**config.mk**
```make
export PLATFORM = asap7
export DESIGN_NAME = stage1_alu_preproc_flat
export DESIGN_NICKNAME = d
export VERILOG_FILES = /design/src/rtl/stage1_alu_preproc_if.sv /design/src/rtl/stage1_alu_preproc.sv /design/src/flat_wrapper.sv
export SDC_FILE = /design/constraint.sdc
export NUM_CORES = 1
export LEC_CHECK = 0
export BUFFER_PORTS_ARGS = -buffer_cell BUFx2_ASAP7_75t_R
export CELL_PAD_IN_SITES_DETAIL_PLACEMENT = 0
export CELL_PAD_IN_SITES_GLOBAL_PLACEMENT = 1
export CORE_MARGIN = 2
export CORE_UTILIZATION = 42
export CORNER = BC
export CTS_CLUSTER_DIAMETER = 15
export DETAILED_ROUTE_END_ITERATION = 10
export GPL_TIMING_DRIVEN = 0
export PLACE_DENSITY_LB_ADDON = 0.2
export SLEW_MARGIN = 20
export SYNTH_ARGS = -nofsm -noshare
export SYNTH_HDL_FRONTEND = slang
export SYNTH_SLANG_ARGS = --single-unit
```
**constraint.sdc**
```tcl
# times in ps, capacitances in fF
create_clock -name clock -period 240 [get_ports clock]
set_clock_uncertainty 15 [all_clocks]
set_input_delay 0 -clock clock [delete_from_list [all_inputs] [get_ports clock]]
set_output_delay 0 -clock clock [all_outputs]
set_load 5 [all_outputs]
```
**src/rtl/stage1_alu_preproc_if.sv**
```systemverilog
// Stage-1 ALU preprocessor bus: instruction handshake, memory read port and stage-2 ALU outputs.
// master = instruction/memory source side, slave = the preprocessor.
interface stage1_alu_preproc_if #(
  parameter int N = 32,
  parameter int O = 3,
  parameter int S = 5
);
  logic         instr_valid;
  logic         instr_ready;
  logic [31:0]  instr;
  logic [N-1:0] src1;
  logic [N-1:0] src2;
  logic         mem_rd_req;
  logic [N-1:0] mem_addr;
  logic         mem_rd_valid;
  logic [N-1:0] mem_rd_data;
  logic [N-1:0] aluin1;
  logic [N-1:0] aluin2;
  logic [O-1:0] operation;
  logic [O-1:0] opselect;
  logic [S-1:0] shift_number;
  logic         enable_arith;
  logic         enable_shift;

  modport master (
    output instr_valid, instr, src1, src2, mem_rd_valid, mem_rd_data,
    input  instr_ready, mem_rd_req, mem_addr, aluin1, aluin2, operation, opselect,
           shift_number, enable_arith, enable_shift
  );

  modport slave (
    input  instr_valid, instr, src1, src2, mem_rd_valid, mem_rd_data,
    output instr_ready, mem_rd_req, mem_addr, aluin1, aluin2, operation, opselect,
           shift_number, enable_arith, enable_shift
  );
endinterface

```
**src/rtl/stage1_alu_preproc.sv**
```systemverilog
// Stage-1 ALU preprocessor: decode, LOAD operand fetch, registered ALU inputs; latency 1 cycle (LOAD: 1 + memory wait).
// instr_ready is low while waiting on memory; STAGE1_IMM_SIGN_EXT_EN sign-extends the ARITH immediate.
module stage1_alu_preproc #(
  parameter int N    = 32,
  parameter int O    = 3,
  parameter int S    = 5,
  parameter int IMMW = 16
) (
  input logic                  clock,
  input logic                  reset,
  stage1_alu_preproc_if.slave  bus
);

  typedef struct packed {
    logic [1:0]      cls;
    logic [O-1:0]    opselect;
    logic [O-1:0]    operation;
    logic            imm_sel;
    logic [1:0]      rsvd;
    logic [S-1:0]    shamt;
    logic [IMMW-1:0] imm16;
  } instr_t;

  typedef enum logic {IDLE, WAIT_MEM} state_t;

  localparam logic [1:0] CLS_ARITH = 2'b00;
  localparam logic [1:0] CLS_SHIFT = 2'b01;
  localparam logic [1:0] CLS_LOAD  = 2'b10;

  state_t       state;
  instr_t       ins;
  logic         accept;
  logic [N-1:0] imm_arith;
  logic [N-1:0] imm_sext;
  logic [N-1:0] ld_src1;
  logic [O-1:0] ld_operation;
  logic [O-1:0] ld_opselect;
  logic [1:0]   unused_rsvd;

  assign ins             = instr_t'(bus.instr);
  assign unused_rsvd     = ins.rsvd;
  assign bus.instr_ready = (state == IDLE);
  assign accept          = bus.instr_valid & bus.instr_ready;
  assign imm_sext        = {{(N-IMMW){ins.imm16[IMMW-1]}}, ins.imm16};

`ifdef STAGE1_IMM_SIGN_EXT_EN
  assign imm_arith = imm_sext;
`else
  assign imm_arith = {{(N-IMMW){1'b0}}, ins.imm16};
`endif

  always_ff @(posedge clock) begin
    if (reset) begin
      state            <= IDLE;
      bus.aluin1       <= '0;
      bus.aluin2       <= '0;
      bus.operation    <= '0;
      bus.opselect     <= '0;
      bus.shift_number <= '0;
      bus.enable_arith <= 1'b0;
      bus.enable_shift <= 1'b0;
      bus.mem_rd_req   <= 1'b0;
      bus.mem_addr     <= '0;
      ld_src1          <= '0;
      ld_operation     <= '0;
      ld_opselect      <= '0;
    end else begin
      // enables are single-cycle pulses; data outputs hold unless overwritten
      bus.enable_arith <= 1'b0;
      bus.enable_shift <= 1'b0;
      case (state)
        IDLE: begin
          if (accept) begin
            case (ins.cls)
              CLS_ARITH: begin
                bus.aluin1       <= bus.src1;
                bus.aluin2       <= ins.imm_sel ? imm_arith : bus.src2;
                bus.opselect     <= ins.opselect;
                bus.operation    <= ins.operation;
                bus.enable_arith <= 1'b1;
              end
              CLS_SHIFT: begin
                bus.aluin1       <= bus.src1;
                bus.aluin2       <= '0;
                bus.shift_number <= ins.imm_sel ? ins.shamt : bus.src2[S-1:0];
                bus.operation    <= ins.operation;
                bus.enable_shift <= 1'b1;
              end
              CLS_LOAD: begin
                ld_src1        <= bus.src1;
                ld_operation   <= ins.operation;
                ld_opselect    <= ins.opselect;
                bus.mem_addr   <= bus.src1 + imm_sext;
                bus.mem_rd_req <= 1'b1;
                state          <= WAIT_MEM;
              end
              default: ;
            endcase
          end
        end
        WAIT_MEM: begin
          if (bus.mem_rd_valid) begin
            bus.aluin1       <= ld_src1;
            bus.aluin2       <= bus.mem_rd_data;
            bus.operation    <= ld_operation;
            bus.opselect     <= ld_opselect;
            bus.enable_arith <= 1'b1;
            bus.mem_rd_req   <= 1'b0;
            state            <= IDLE;
          end
        end
        default: state <= IDLE;
      endcase
    end
  end

endmodule
```
**src/flat_wrapper.sv**
```systemverilog
// flat-port wrapper written by rule: the top's interface ports become plain ports
module stage1_alu_preproc_flat 
#(
  parameter int N    = 32,
  parameter int O    = 3,
  parameter int S    = 5,
  parameter int IMMW = 16
)
  (clock, reset, bus_instr_valid, bus_instr, bus_src1, bus_src2, bus_mem_rd_valid, bus_mem_rd_data, bus_instr_ready, bus_mem_rd_req, bus_mem_addr, bus_aluin1, bus_aluin2, bus_operation, bus_opselect, bus_shift_number, bus_enable_arith, bus_enable_shift);
  stage1_alu_preproc_if #(.N(N), .O(O), .S(S)) bus_i ();
  input logic clock;
  input logic reset;
  input wire logic [$bits(bus_i.instr_valid)-1:0] bus_instr_valid;
  input wire logic [$bits(bus_i.instr)-1:0] bus_instr;
  input wire logic [$bits(bus_i.src1)-1:0] bus_src1;
  input wire logic [$bits(bus_i.src2)-1:0] bus_src2;
  input wire logic [$bits(bus_i.mem_rd_valid)-1:0] bus_mem_rd_valid;
  input wire logic [$bits(bus_i.mem_rd_data)-1:0] bus_mem_rd_data;
  output wire logic [$bits(bus_i.instr_ready)-1:0] bus_instr_ready;
  output wire logic [$bits(bus_i.mem_rd_req)-1:0] bus_mem_rd_req;
  output wire logic [$bits(bus_i.mem_addr)-1:0] bus_mem_addr;
  output wire logic [$bits(bus_i.aluin1)-1:0] bus_aluin1;
  output wire logic [$bits(bus_i.aluin2)-1:0] bus_aluin2;
  output wire logic [$bits(bus_i.operation)-1:0] bus_operation;
  output wire logic [$bits(bus_i.opselect)-1:0] bus_opselect;
  output wire logic [$bits(bus_i.shift_number)-1:0] bus_shift_number;
  output wire logic [$bits(bus_i.enable_arith)-1:0] bus_enable_arith;
  output wire logic [$bits(bus_i.enable_shift)-1:0] bus_enable_shift;
  assign bus_i.instr_valid = bus_instr_valid;
  assign bus_i.instr = bus_instr;
  assign bus_i.src1 = bus_src1;
  assign bus_i.src2 = bus_src2;
  assign bus_i.mem_rd_valid = bus_mem_rd_valid;
  assign bus_i.mem_rd_data = bus_mem_rd_data;
  assign bus_instr_ready = bus_i.instr_ready;
  assign bus_mem_rd_req = bus_i.mem_rd_req;
  assign bus_mem_addr = bus_i.mem_addr;
  assign bus_aluin1 = bus_i.aluin1;
  assign bus_aluin2 = bus_i.aluin2;
  assign bus_operation = bus_i.operation;
  assign bus_opselect = bus_i.opselect;
  assign bus_shift_number = bus_i.shift_number;
  assign bus_enable_arith = bus_i.enable_arith;
  assign bus_enable_shift = bus_i.enable_shift;
  stage1_alu_preproc #(.N(N), .O(O), .S(S), .IMMW(IMMW)) u_core (.clock(clock), .reset(reset), .bus(bus_i));
endmodule
```
# Word-level counts from Yosys, hierarchy flattened

Cells that the tools add are included.

Logic and storage cells: 65
Output and inout port bits: 111
Input bits: 132
Register bits: 149

Add/subtract/negate cells: 1
Multiplexer cells: 31
Equal/unequal tests: 8
Reductions and logical operators: 9
Bitwise gates (word level): 3

Operators with widths:

| kind                                           | number |
|---|---|
| 2-to-1 mux 32 bit                              | 6 |
| one-hot mux 32 bit (2 select lines)            | 3 |
| adder 32 bit                                   | 1 |
| 2-to-1 mux 3 bit                               | 6 |
| AND reduction 3 bit                            | 6 |
| one-hot mux 3 bit (2 select lines)             | 2 |
| 2-to-1 mux 1 bit                               | 10 |
| inequality test 2 bit (second input constant)  | 5 |
| one-hot mux 1 bit (2 select lines)             | 3 |
| 2-to-1 mux 5 bit                               | 1 |
| inequality test 3 bit (second input constant)  | 1 |
| OR reduction 3 bit                             | 1 |
| == test 2 x 1 -> 1 bit (second input constant) | 1 |
| == test 2 bit (second input constant)          | 1 |
| zero test 2 bit                                | 1 |
| inverter 1 bit                                 | 2 |
| OR reduction 2 bit                             | 1 |
| AND 1 bit                                      | 1 |

# Longest topological paths before layout

Gate-level depths: netlist of run 1.

Word-level depth: 5
Mapped depth: 10
Mapped depth without buffers: 10

# Worst setup path before layout of run 1

OpenSTA, ideal clock, no wires.

Path type: flip-flop to flip-flop
From: register u_core.state
To: register u_core.bus.mem_addr[3] (netlist name)
Library setup time: 15.2 ps
Cell stages (with the launch flop): 8
Required time: 209.8 ps
Clock period less this slack: 244.2 ps
Slack: -4.2 ps
Path buffers: 4
Data arrival time: 214.1 ps
Path through: DFFHQNx1 > BUFx2 > NAND2x1 > OR3x1 > BUFx2 > BUFx2 > BUFx2 > OA211x2

Word-level cells in the longest chain between the ends: 3

Ends and longest elaborated chain:

| what                              | RTL line                  | source |
|---|---|---|
| from (decl)                       | stage1_alu_preproc.sv:30  | `state_t state;` |
| from (signal assigned)            | stage1_alu_preproc.sv:54  | `state <= IDLE;` |
| from (signal assigned)            | stage1_alu_preproc.sv:95  | `state <= WAIT_MEM;` |
| from (signal assigned)            | stage1_alu_preproc.sv:109 | `state <= IDLE;` |
| inverter 1 bit (*)                | stage1_alu_preproc.sv:42  | `assign bus.instr_ready = (state == IDLE);` |
| AND 1 bit                         | stage1_alu_preproc.sv:43  | `assign accept = bus.instr_valid & bus.instr_ready;` |
| AND reduction 3 bit (no line) (*) | --                        |  |

Mark *: on every way between the ends. The rest lies on a longest branch, timed or not.
A chain may end at the register's enable or synchronous reset.

# Worst setup path after layout of run 1

From: register u_core.state
To: register u_core.bus.aluin2[31] (netlist name)

Word-level cells in the longest chain between the ends: 4
Elaborated cells on any way between the ends: 7
Classes of those cells: eq/ne: 3; mux: 1; bitwise: 2; reduce/logical: 1

Ends and longest elaborated chain:

| what                            | RTL line |
|---|---|
| inverter 1 bit                  | stage1_alu_preproc.sv:42, stage1_alu_preproc.sv:71 |
| AND 1 bit                       | stage1_alu_preproc.sv:43 |
| inequality test 2 bit (no line) | -- |
| AND reduction 3 bit (no line)   | -- |

Several ways; a longest one is shown, not always the timed one.

==> metrics.md, run 1 <==
| Metric | Value |
|---|---|
| Top Ports | `243` |
| GRT Total Usage | `0.108` |
| Post-route ant nets | `0` |
| N_diodes | `0` |
| Hold Vio Cnt, Final | `0` |
| Final #Nets | `1869` |
| Yosys cell types | `37` |
| Worst Setup End Kind | `flop` |
| H-Tree Depth | `4` |
| 1st-iter DRT viols | `247` |
| DIE WIDTH | `21.4 um` |
| Starting Density | `0.432` |
| Vias post-DR | `13000` |
| Slew Limit Fails | `0` |
| Wire per inst | `2.37 um` |
| Critical Path AT | `281 ps` |
| DR vias/cell | `6.96` |
| Post-Synthesis Cells | `1023` |
| Pin count of the biggest net entering global routing | `17` |
| Clk root buf | `BUFx4` |
| Worst EP required | `285 ps` |
| Synth area leaders | `DFFHQNx1 34%, OA211x2 13%, NAND2x1 7.2%, AO21x1 6.9%, AND2x2 5.6%` |
| Synth top area share | `0.341` |
| Pwr Density | `16000 nW/um^2` |
| Max Cap Viol | `0` |
| Final period util | `0.986` |
| Final Wtd Congestion | `0.578` |
| 1st-pass router iterations | `4` |
| Setup crit start kind | `flop` |
| Most frequent cell after synthesis | `DFFHQNx1` |
| Mean post-synth cell area | `0.125 sq um` |
| VDD IR max | `0.00580 V` |
| Post-route DRC | `0` |
| Synth Flop Type | `DFFHQNx1` |
| Skew-Pair Late Insertion Delay | `64 ps` |
| Netlist Area Pre-Place | `127 sq um` |
| Worst Hold Class | `in2reg` |
| Max Fclk | `4230 MHz` |
| Core Rows | `63` |
| Overall Power | `0.00302 W` |
| Critical path type | `reg2reg` |
| Final HPWL DP | `3090 um` |
| CTS buffer count | `17` |
| Area growth syn-to-layout | `48.4%` |
| Core footprint | `295 sq um` |
| Register area share after synthesis | `0.341` |
| Synth area leader | `DFFHQNx1` |
| First-pass GRT wire length | `6240 um` |
| Lkg Pwr | `123 nW` |
| Minimum clock period | `237 ps` |
| Number of synthesized register bits | `149` |
| TritonCTS Sinks | `149` |
| Post-synth ARST share | `0` |
| Die height | `21.4 um` |
| Layout cell share with drive strength beyond 1 | `0.648` |
| Fillers | `1585` |
| Die area | `459 sq um` |
| Outcome | `finished, final reports clean` |
| Clk slew on worst S/H paths | `16 ps` |
| Clk buf depth | `2` |
| Vias in the first global route | `11100` |
| Final setup fails | `0` |
| Least-Margin Pin Slew | `60.4 ps` |
| Final global-route overflow total | `0` |
| Max-slew headroom | `0.811` |
| CP max FO | `10` |
| Mapped Nets | `1156` |
| Post-synth top cells | `149 x DFFHQNx1, 140 x OA211x2, 127 x INVx1, 105 x NAND2x1, 101 x AO21x1` |
| Yosys warns | `1` |
| Routed WL | `4450 um` |
| CTS tree | `done` |
| Final core occ | `0.641` |
| Buffers added on ports | `234` |
-- cell type report --
type                    instances  area [sq um]  area share
well taps                     126          3.67      0.0194
multi-input cells             666          72.3       0.383
clock buffers                  20          4.48      0.0237
plain buffers                  80          6.14      0.0325
flip-flops and latches        149          43.5       0.230
inverters                     128          5.61      0.0297
repair buffers                694          50.6       0.268
clock inverters                12          2.67      0.0141
-- worst max-delay path, stage by stage, from the launching register on --
cell and delay, ps:
DFFHQNx2 45, BUFx3 23, NAND2x1 14, OA21x2 27
BUFx2 27, AO221x1 26, BUFx2 14, OA211x2 24
BUFx2 14
-- timing repair --
action,CTS,global route
setup buffers,0,1
hold buffers,285,174
endpoints found under the hold margin,149,81
setup endpoints to repair,20,32
cloned,0,0
pin swaps,0,1
resized for setup,1,8
-- layer usage --
layer  vias up  global-route usage  routed length, um
M5           2              0.0352                199
M6           0                   0                  0
M4         177              0.0322                418
M2        7011               0.243               1680
M3         887               0.215               2150
M1        4969                   -                  -
M7           -                   0                  0
-- stage by stage --
stage | instances | area [sq um] | setup TNS [ps] | hold WS, ps | worst slack (ps)
2_1_floorplan | 1023 | 127 | 0 | -10.2 | 4.76
3_3_place_gp | 1383 | 148 | -115 | 8.72 | -7.90
3_5_place_dp | 1383 | 148 | -146 | 8.77 | -9.60
4_1_cts | 1700 | 176 | 0 | -42.7 | 0.106
5_1_grt | 1875 | 189 | -1.53 | 0.490 | -1.49
6_report | 1875 | 189 | 0 | 0.786 | 3.44
-- cell usage in the layout (no fill, tap or decap), types with 3 or more instances in the layout --
cell          Yosys  routed
AOI22x1           3       3
BUFx10            0      16
AND3x1           14      14
AOI211x1          4       4
NAND2x1         105     105
CKINVDCx6p67      0       3
AND2x2           81      81
OR3x1             6       6
XOR2x2           32      32
AND4x1            9       9
BUFx3             0       8
AO22x1            7       7
AO21x1          101     100
XNOR2x2          24      24
BUFx4f            2       3
OR4x1             9       9
NOR2x1           11      11
OAI21x1           3       3
OR5x1             3       3
OR2x2             8       8
XNOR2x1           5       5
MAJx2             3       3
DFFHQNx1        149     148
OA21x2           29      29
AO21x2            3       4
AO221x1          36      36
AO32x1           10      10
INVx1           127     127
AOI21x1          10      10
BUFx2            77     762
OA211x2         140     140
-- worst paths after layout --
kind	start	cells past startpoint	to	slack, ps
setup / recovery	u_core.state$_SDFF_PP0_	8	u_core.bus.aluin2[31]$_SDFFE_PP0P_	3
hold / removal	bus_src1[15]	6	u_core.ld_src1[15]$_SDFFE_PP0P_	0.8
setup reg to reg	u_core.state$_SDFF_PP0_	8	u_core.bus.aluin2[31]$_SDFFE_PP0P_	3
hold reg to reg	u_core.bus.mem_addr[26]$_SDFFE_PP0P_	2	u_core.bus.mem_addr[26]$_SDFFE_PP0P_	31
-- where the power goes --
part           internal, W  total (W)  switching, W
logic             0.000491   0.000912      0.000421
clock network     0.000580    0.00106      0.000483
registers          0.00102    0.00104     0.0000277
total              0.00209    0.00302      0.000932
-- flip-flops by register name, summed over array words and instances (netlist names), 3 cells and up --
signal,flops
u_core.bus.opselect,3
u_core.ld_operation,3
u_core.ld_src1,32
u_core.bus.shift_number,5
u_core.bus.mem_addr,32
u_core.bus.aluin2,32
u_core.bus.aluin1,32
u_core.bus.operation,3
u_core.ld_opselect,3
-- cell families after synthesis --
| kind of cell | count (synthesis) | synth area share |
|---|---|---|
| compound gates | 350 | 0.308 |
| simple gates | 251 | 0.177 |
| buf+inv | 208 | 0.0911 |
| flops | 149 | 0.341 |
| xor+xnor | 61 | 0.0774 |
| fa+ha+maj | 4 | 0.00469 |
(Power assumes the default switching activity.)
==> run 2: changes to the inputs <==
--- a/config.mk
+++ b/config.mk
@@ -6,6 +6,7 @@
 export NUM_CORES = 1
 export LEC_CHECK = 0
 export BUFFER_PORTS_ARGS = -buffer_cell BUFx2_ASAP7_75t_R
+export CAP_MARGIN = 10
 export CELL_PAD_IN_SITES_DETAIL_PLACEMENT = 0
 export CELL_PAD_IN_SITES_GLOBAL_PLACEMENT = 1
 export CORE_MARGIN = 2
@@ -15,6 +16,7 @@
 export DETAILED_ROUTE_END_ITERATION = 10
 export GPL_TIMING_DRIVEN = 0
 export PLACE_DENSITY_LB_ADDON = 0.2
+export SETUP_SLACK_MARGIN = 10.0
 export SLEW_MARGIN = 20
 export SYNTH_ARGS = -nofsm -noshare
 export SYNTH_HDL_FRONTEND = slang
==> run 2 against run 1 <==
  * First-iteration DRC count grew 27%
  * Non-clock buffer count grew 25
  * Core utilization grew 0.12 points
  * Wire length grew 1.2%
  * Die area is the same
  * Power shrank 2.9%
  * Combinational power grew 0.7%
  * Sequential cell count is the same
  * Sequential share of layout area is essentially flat
  * Cell count grew 1.2%
  * Clock power shrank 9%
  * Critical path type is now in2reg
==> metrics.md, run 2 (synthesis results as in run 1) <==
| Metric | Value |
|---|---|
| Final setup fails | `0 (unchanged)` |
| Critical Path AT | `260 ps (-21 ps)` |
| Critical path type | `in2reg` |
| Pin count of the biggest net entering global routing | `17 (unchanged)` |
| CTS buffer count | `17 (unchanged)` |
| Register-to-Register Setup Slack | `17 ps (+14 ps)` |
| R2r startpoint | `u_core.state$_SDFF_PP0_` |
| GRT Total Usage | `0.107 (-0.000511)` |
| Worst hold endpoint | `u_core.bus.mem_addr[8]$_SDFFE_PP0P_` |
| Max-slew headroom | `0.796 (-0.0149)` |
| Core footprint | `295 sq um (unchanged)` |
| Hold Path Depth | `5 (-1)` |
| Clk root buf | `BUFx4` |
| Final Non-Filler Cells | `1898 (+1.2%)` |
| Layout cell share with drive strength beyond 1 | `0.653 (+0.00570)` |
| CTS tree | `done` |
| Worst Hold Class | `in2reg` |
| Buffers added on ports | `234 (unchanged)` |
| Comb pwr share | `0.313 (+0.011)` |
| Pwr Density | `15500 nW/um^2 (-3.1%)` |
| Outcome | `finished, final reports clean` |
| 1st-pass router iterations | `4 (unchanged)` |
| Max Fclk | `4420 MHz (+4.5%)` |
| Final Wtd Congestion | `0.580 (+0.29%)` |
| Core Rows | `63 (unchanged)` |
| Starting Density | `0.432 (unchanged)` |
| Post-route DRC | `0 (unchanged)` |
| RR Endpoint | `u_core.bus.aluin1[21]$_SDFFE_PP0P_` |
| Minimum clock period | `226 ps (-10.2 ps)` |
| 1st-iter DRT viols | `314 (+27%)` |
| Worst EP required | `274 ps (-11 ps)` |
| Pint | `0.00207 W (-0.67%)` |
| Die height | `21.4 um (unchanged)` |
| TritonCTS Sinks | `149 (unchanged)` |
| Commonest non-fill, non-tap cell in the layout | `BUFx2` |
| Cells after DPL | `1383 (unchanged)` |
| Wire per inst | `2.37 um (about the same)` |
| Routed WL | `4500 um (+1.2%)` |
| Clk slew on worst S/H paths | `12 ps (-4 ps)` |
| Clock group share of total power | `0.330 (-0.022)` |
| Setup crit start kind | `input port` |
| H-Tree Depth | `4 (unchanged)` |
| Switching part of the total | `0.293 (-0.0157)` |
| Vias in the first global route | `11100 (-0.12%)` |
| Lkg Pwr | `123 nW (about the same)` |
| Psw | `0.000859 W (-7.8%)` |
| Least-Margin Pin Slew | `65.1 ps (+4.77 ps)` |
| First-pass GRT wire length | `6210 um (-0.40%)` |
| Fillers | `1601 (+1.0%)` |
| CP max FO | `4 (-6)` |
| Hold Vio Cnt, Final | `0 (unchanged)` |
| Reg power frac | `0.357 (+0.011)` |
| Cells on worst reg2reg path | `7 (-1)` |
| Vias post-DR | `13100 (+0.54%)` |
| Max Cap Viol | `0 (unchanged)` |
| Area growth syn-to-layout | `48.6%` |
| Most frequent cells in the layout | `789 x BUFx2, 148 x DFFHQNx1, 140 x OA211x2` |
| N_diodes | `0 (unchanged)` |
| Top Ports | `243 (unchanged)` |
| Skew-Pair Late Insertion Delay | `63 ps (about the same)` |
| Hold WS | `0.961 ps (+0.176 ps)` |
| Final period util | `0.943 (-0.0423)` |
| RSZ-0062 raised after global routing | `false` |
| Slew Limit Fails | `0 (unchanged)` |
| Worst Setup End Kind | `flop` |
| VDD IR max | `0.00602 V (+3.8%)` |
| Post-route ant nets | `0 (unchanged)` |
| Area of the multi-input gates | `72.5 sq um (+0.24%)` |
| DIE WIDTH | `21.4 um (unchanged)` |
| Final global-route overflow total | `0 (unchanged)` |
| Final #Nets | `1894 (+1.3%)` |
| Register area | `43.5 sq um (unchanged)` |
| Final HPWL DP | `3080 um (-0.48%)` |
| Clk buf depth | `2 (unchanged)` |
| Die area | `459 sq um (unchanged)` |
| Hold path start | `bus_instr[8]` |
| DR vias/cell | `6.91 (-0.67%)` |
==> run 2: how the worst max path moves through the flow <==
stage,startpoint,endpoint,slack [ps]
floorplan,u_core.state$_SDFF_PP0_,u_core.bus.mem_addr[3]$_SDFFE_PP0P_,11
global placement,u_core.state$_SDFF_PP0_,u_core.ld_src1[17]$_SDFFE_PP0P_,-0.3
detailed placement,u_core.state$_SDFF_PP0_,u_core.ld_src1[19]$_SDFFE_PP0P_,0.2
CTS,u_core.state$_SDFF_PP0_,u_core.ld_src1[20]$_SDFFE_PP0P_,12
global route,u_core.state$_SDFF_PP0_,u_core.bus.aluin1[21]$_SDFFE_PP0P_,11
finish,bus_src1[11],u_core.bus.mem_addr[29]$_SDFFE_PP0P_,14
==> run 2: power by group through the flow <==
stage | Combinational, W | Sequential, W | Clock [W]
floorplan | 0.000541 | 0.00107 | 0
global placement | 0.000718 | 0.00107 | 0
detailed placement | 0.000720 | 0.00107 | 0
CTS | 0.000832 | 0.00105 | 0.000973
global route | 0.000952 | 0.00105 | 0.00100
finish | 0.000918 | 0.00105 | 0.000967
==> run 2: layout make-up <==
| type | count | area share |
|---|---|---|
| clock buffers | 22 | 0.0242 |
| flip-flops and latches | 149 | 0.230 |
| multi-input cells | 666 | 0.383 |
| repair buffers | 719 | 0.277 |
| plain buffers | 80 | 0.0324 |
| clock inverters | 8 | 0.00501 |
| well taps | 126 | 0.0194 |
| inverters | 128 | 0.0296 |
==> run 2: metal layers <==
metal / up-vias / GRT usage / share of wire / wire length, um
M1: 5016 / - / - / -
M5: 2 / 0.0358 / 0.047 / 213
M7: - / 0 / 0 / 0
M2: 7031 / 0.244 / 0.37 / 1680
M3: 892 / 0.209 / 0.48 / 2170
M4: 176 / 0.0356 / 0.098 / 440
M6: 0 / 0 / 0 / 0
==> run 2: what timing repair did <==
action / in CTS / in global routing
resized for setup: 5 / 5
setup endpoints to repair: 37 / 60
setup buffers: 0 / 0
hold endpoints to repair: 149 / 62
hold buffers: 285 / 200
==> run 2: critical path, stage by stage <==
cell and delay, ps:
BUFx2 11, BUFx2 13, BUFx2 12, BUFx2 15
BUFx2 14, BUFx2 15, XOR2x2 28, AND4x1 26
AND4x1 24, AO211x2 27, AND3x4 23, AO21x2 17
XNOR2x1 7, BUFx2 15, AOI21x1 8
==> run 2: metrics by stage <==
step	total power (W)	area [sq um]	setup TNS (ps)	worst slack (ps)	util
after floorplan	0.00161	127	0	11.2	-
after global placement	0.00179	148	-0.341	-0.275	0.502
after detailed placement	0.00179	148	0	0.161	0.502
after CTS	0.00285	175	0	11.8	0.592
after global routing	0.00300	189	0	10.7	0.642
final	0.00293	189	0	13.6	0.642
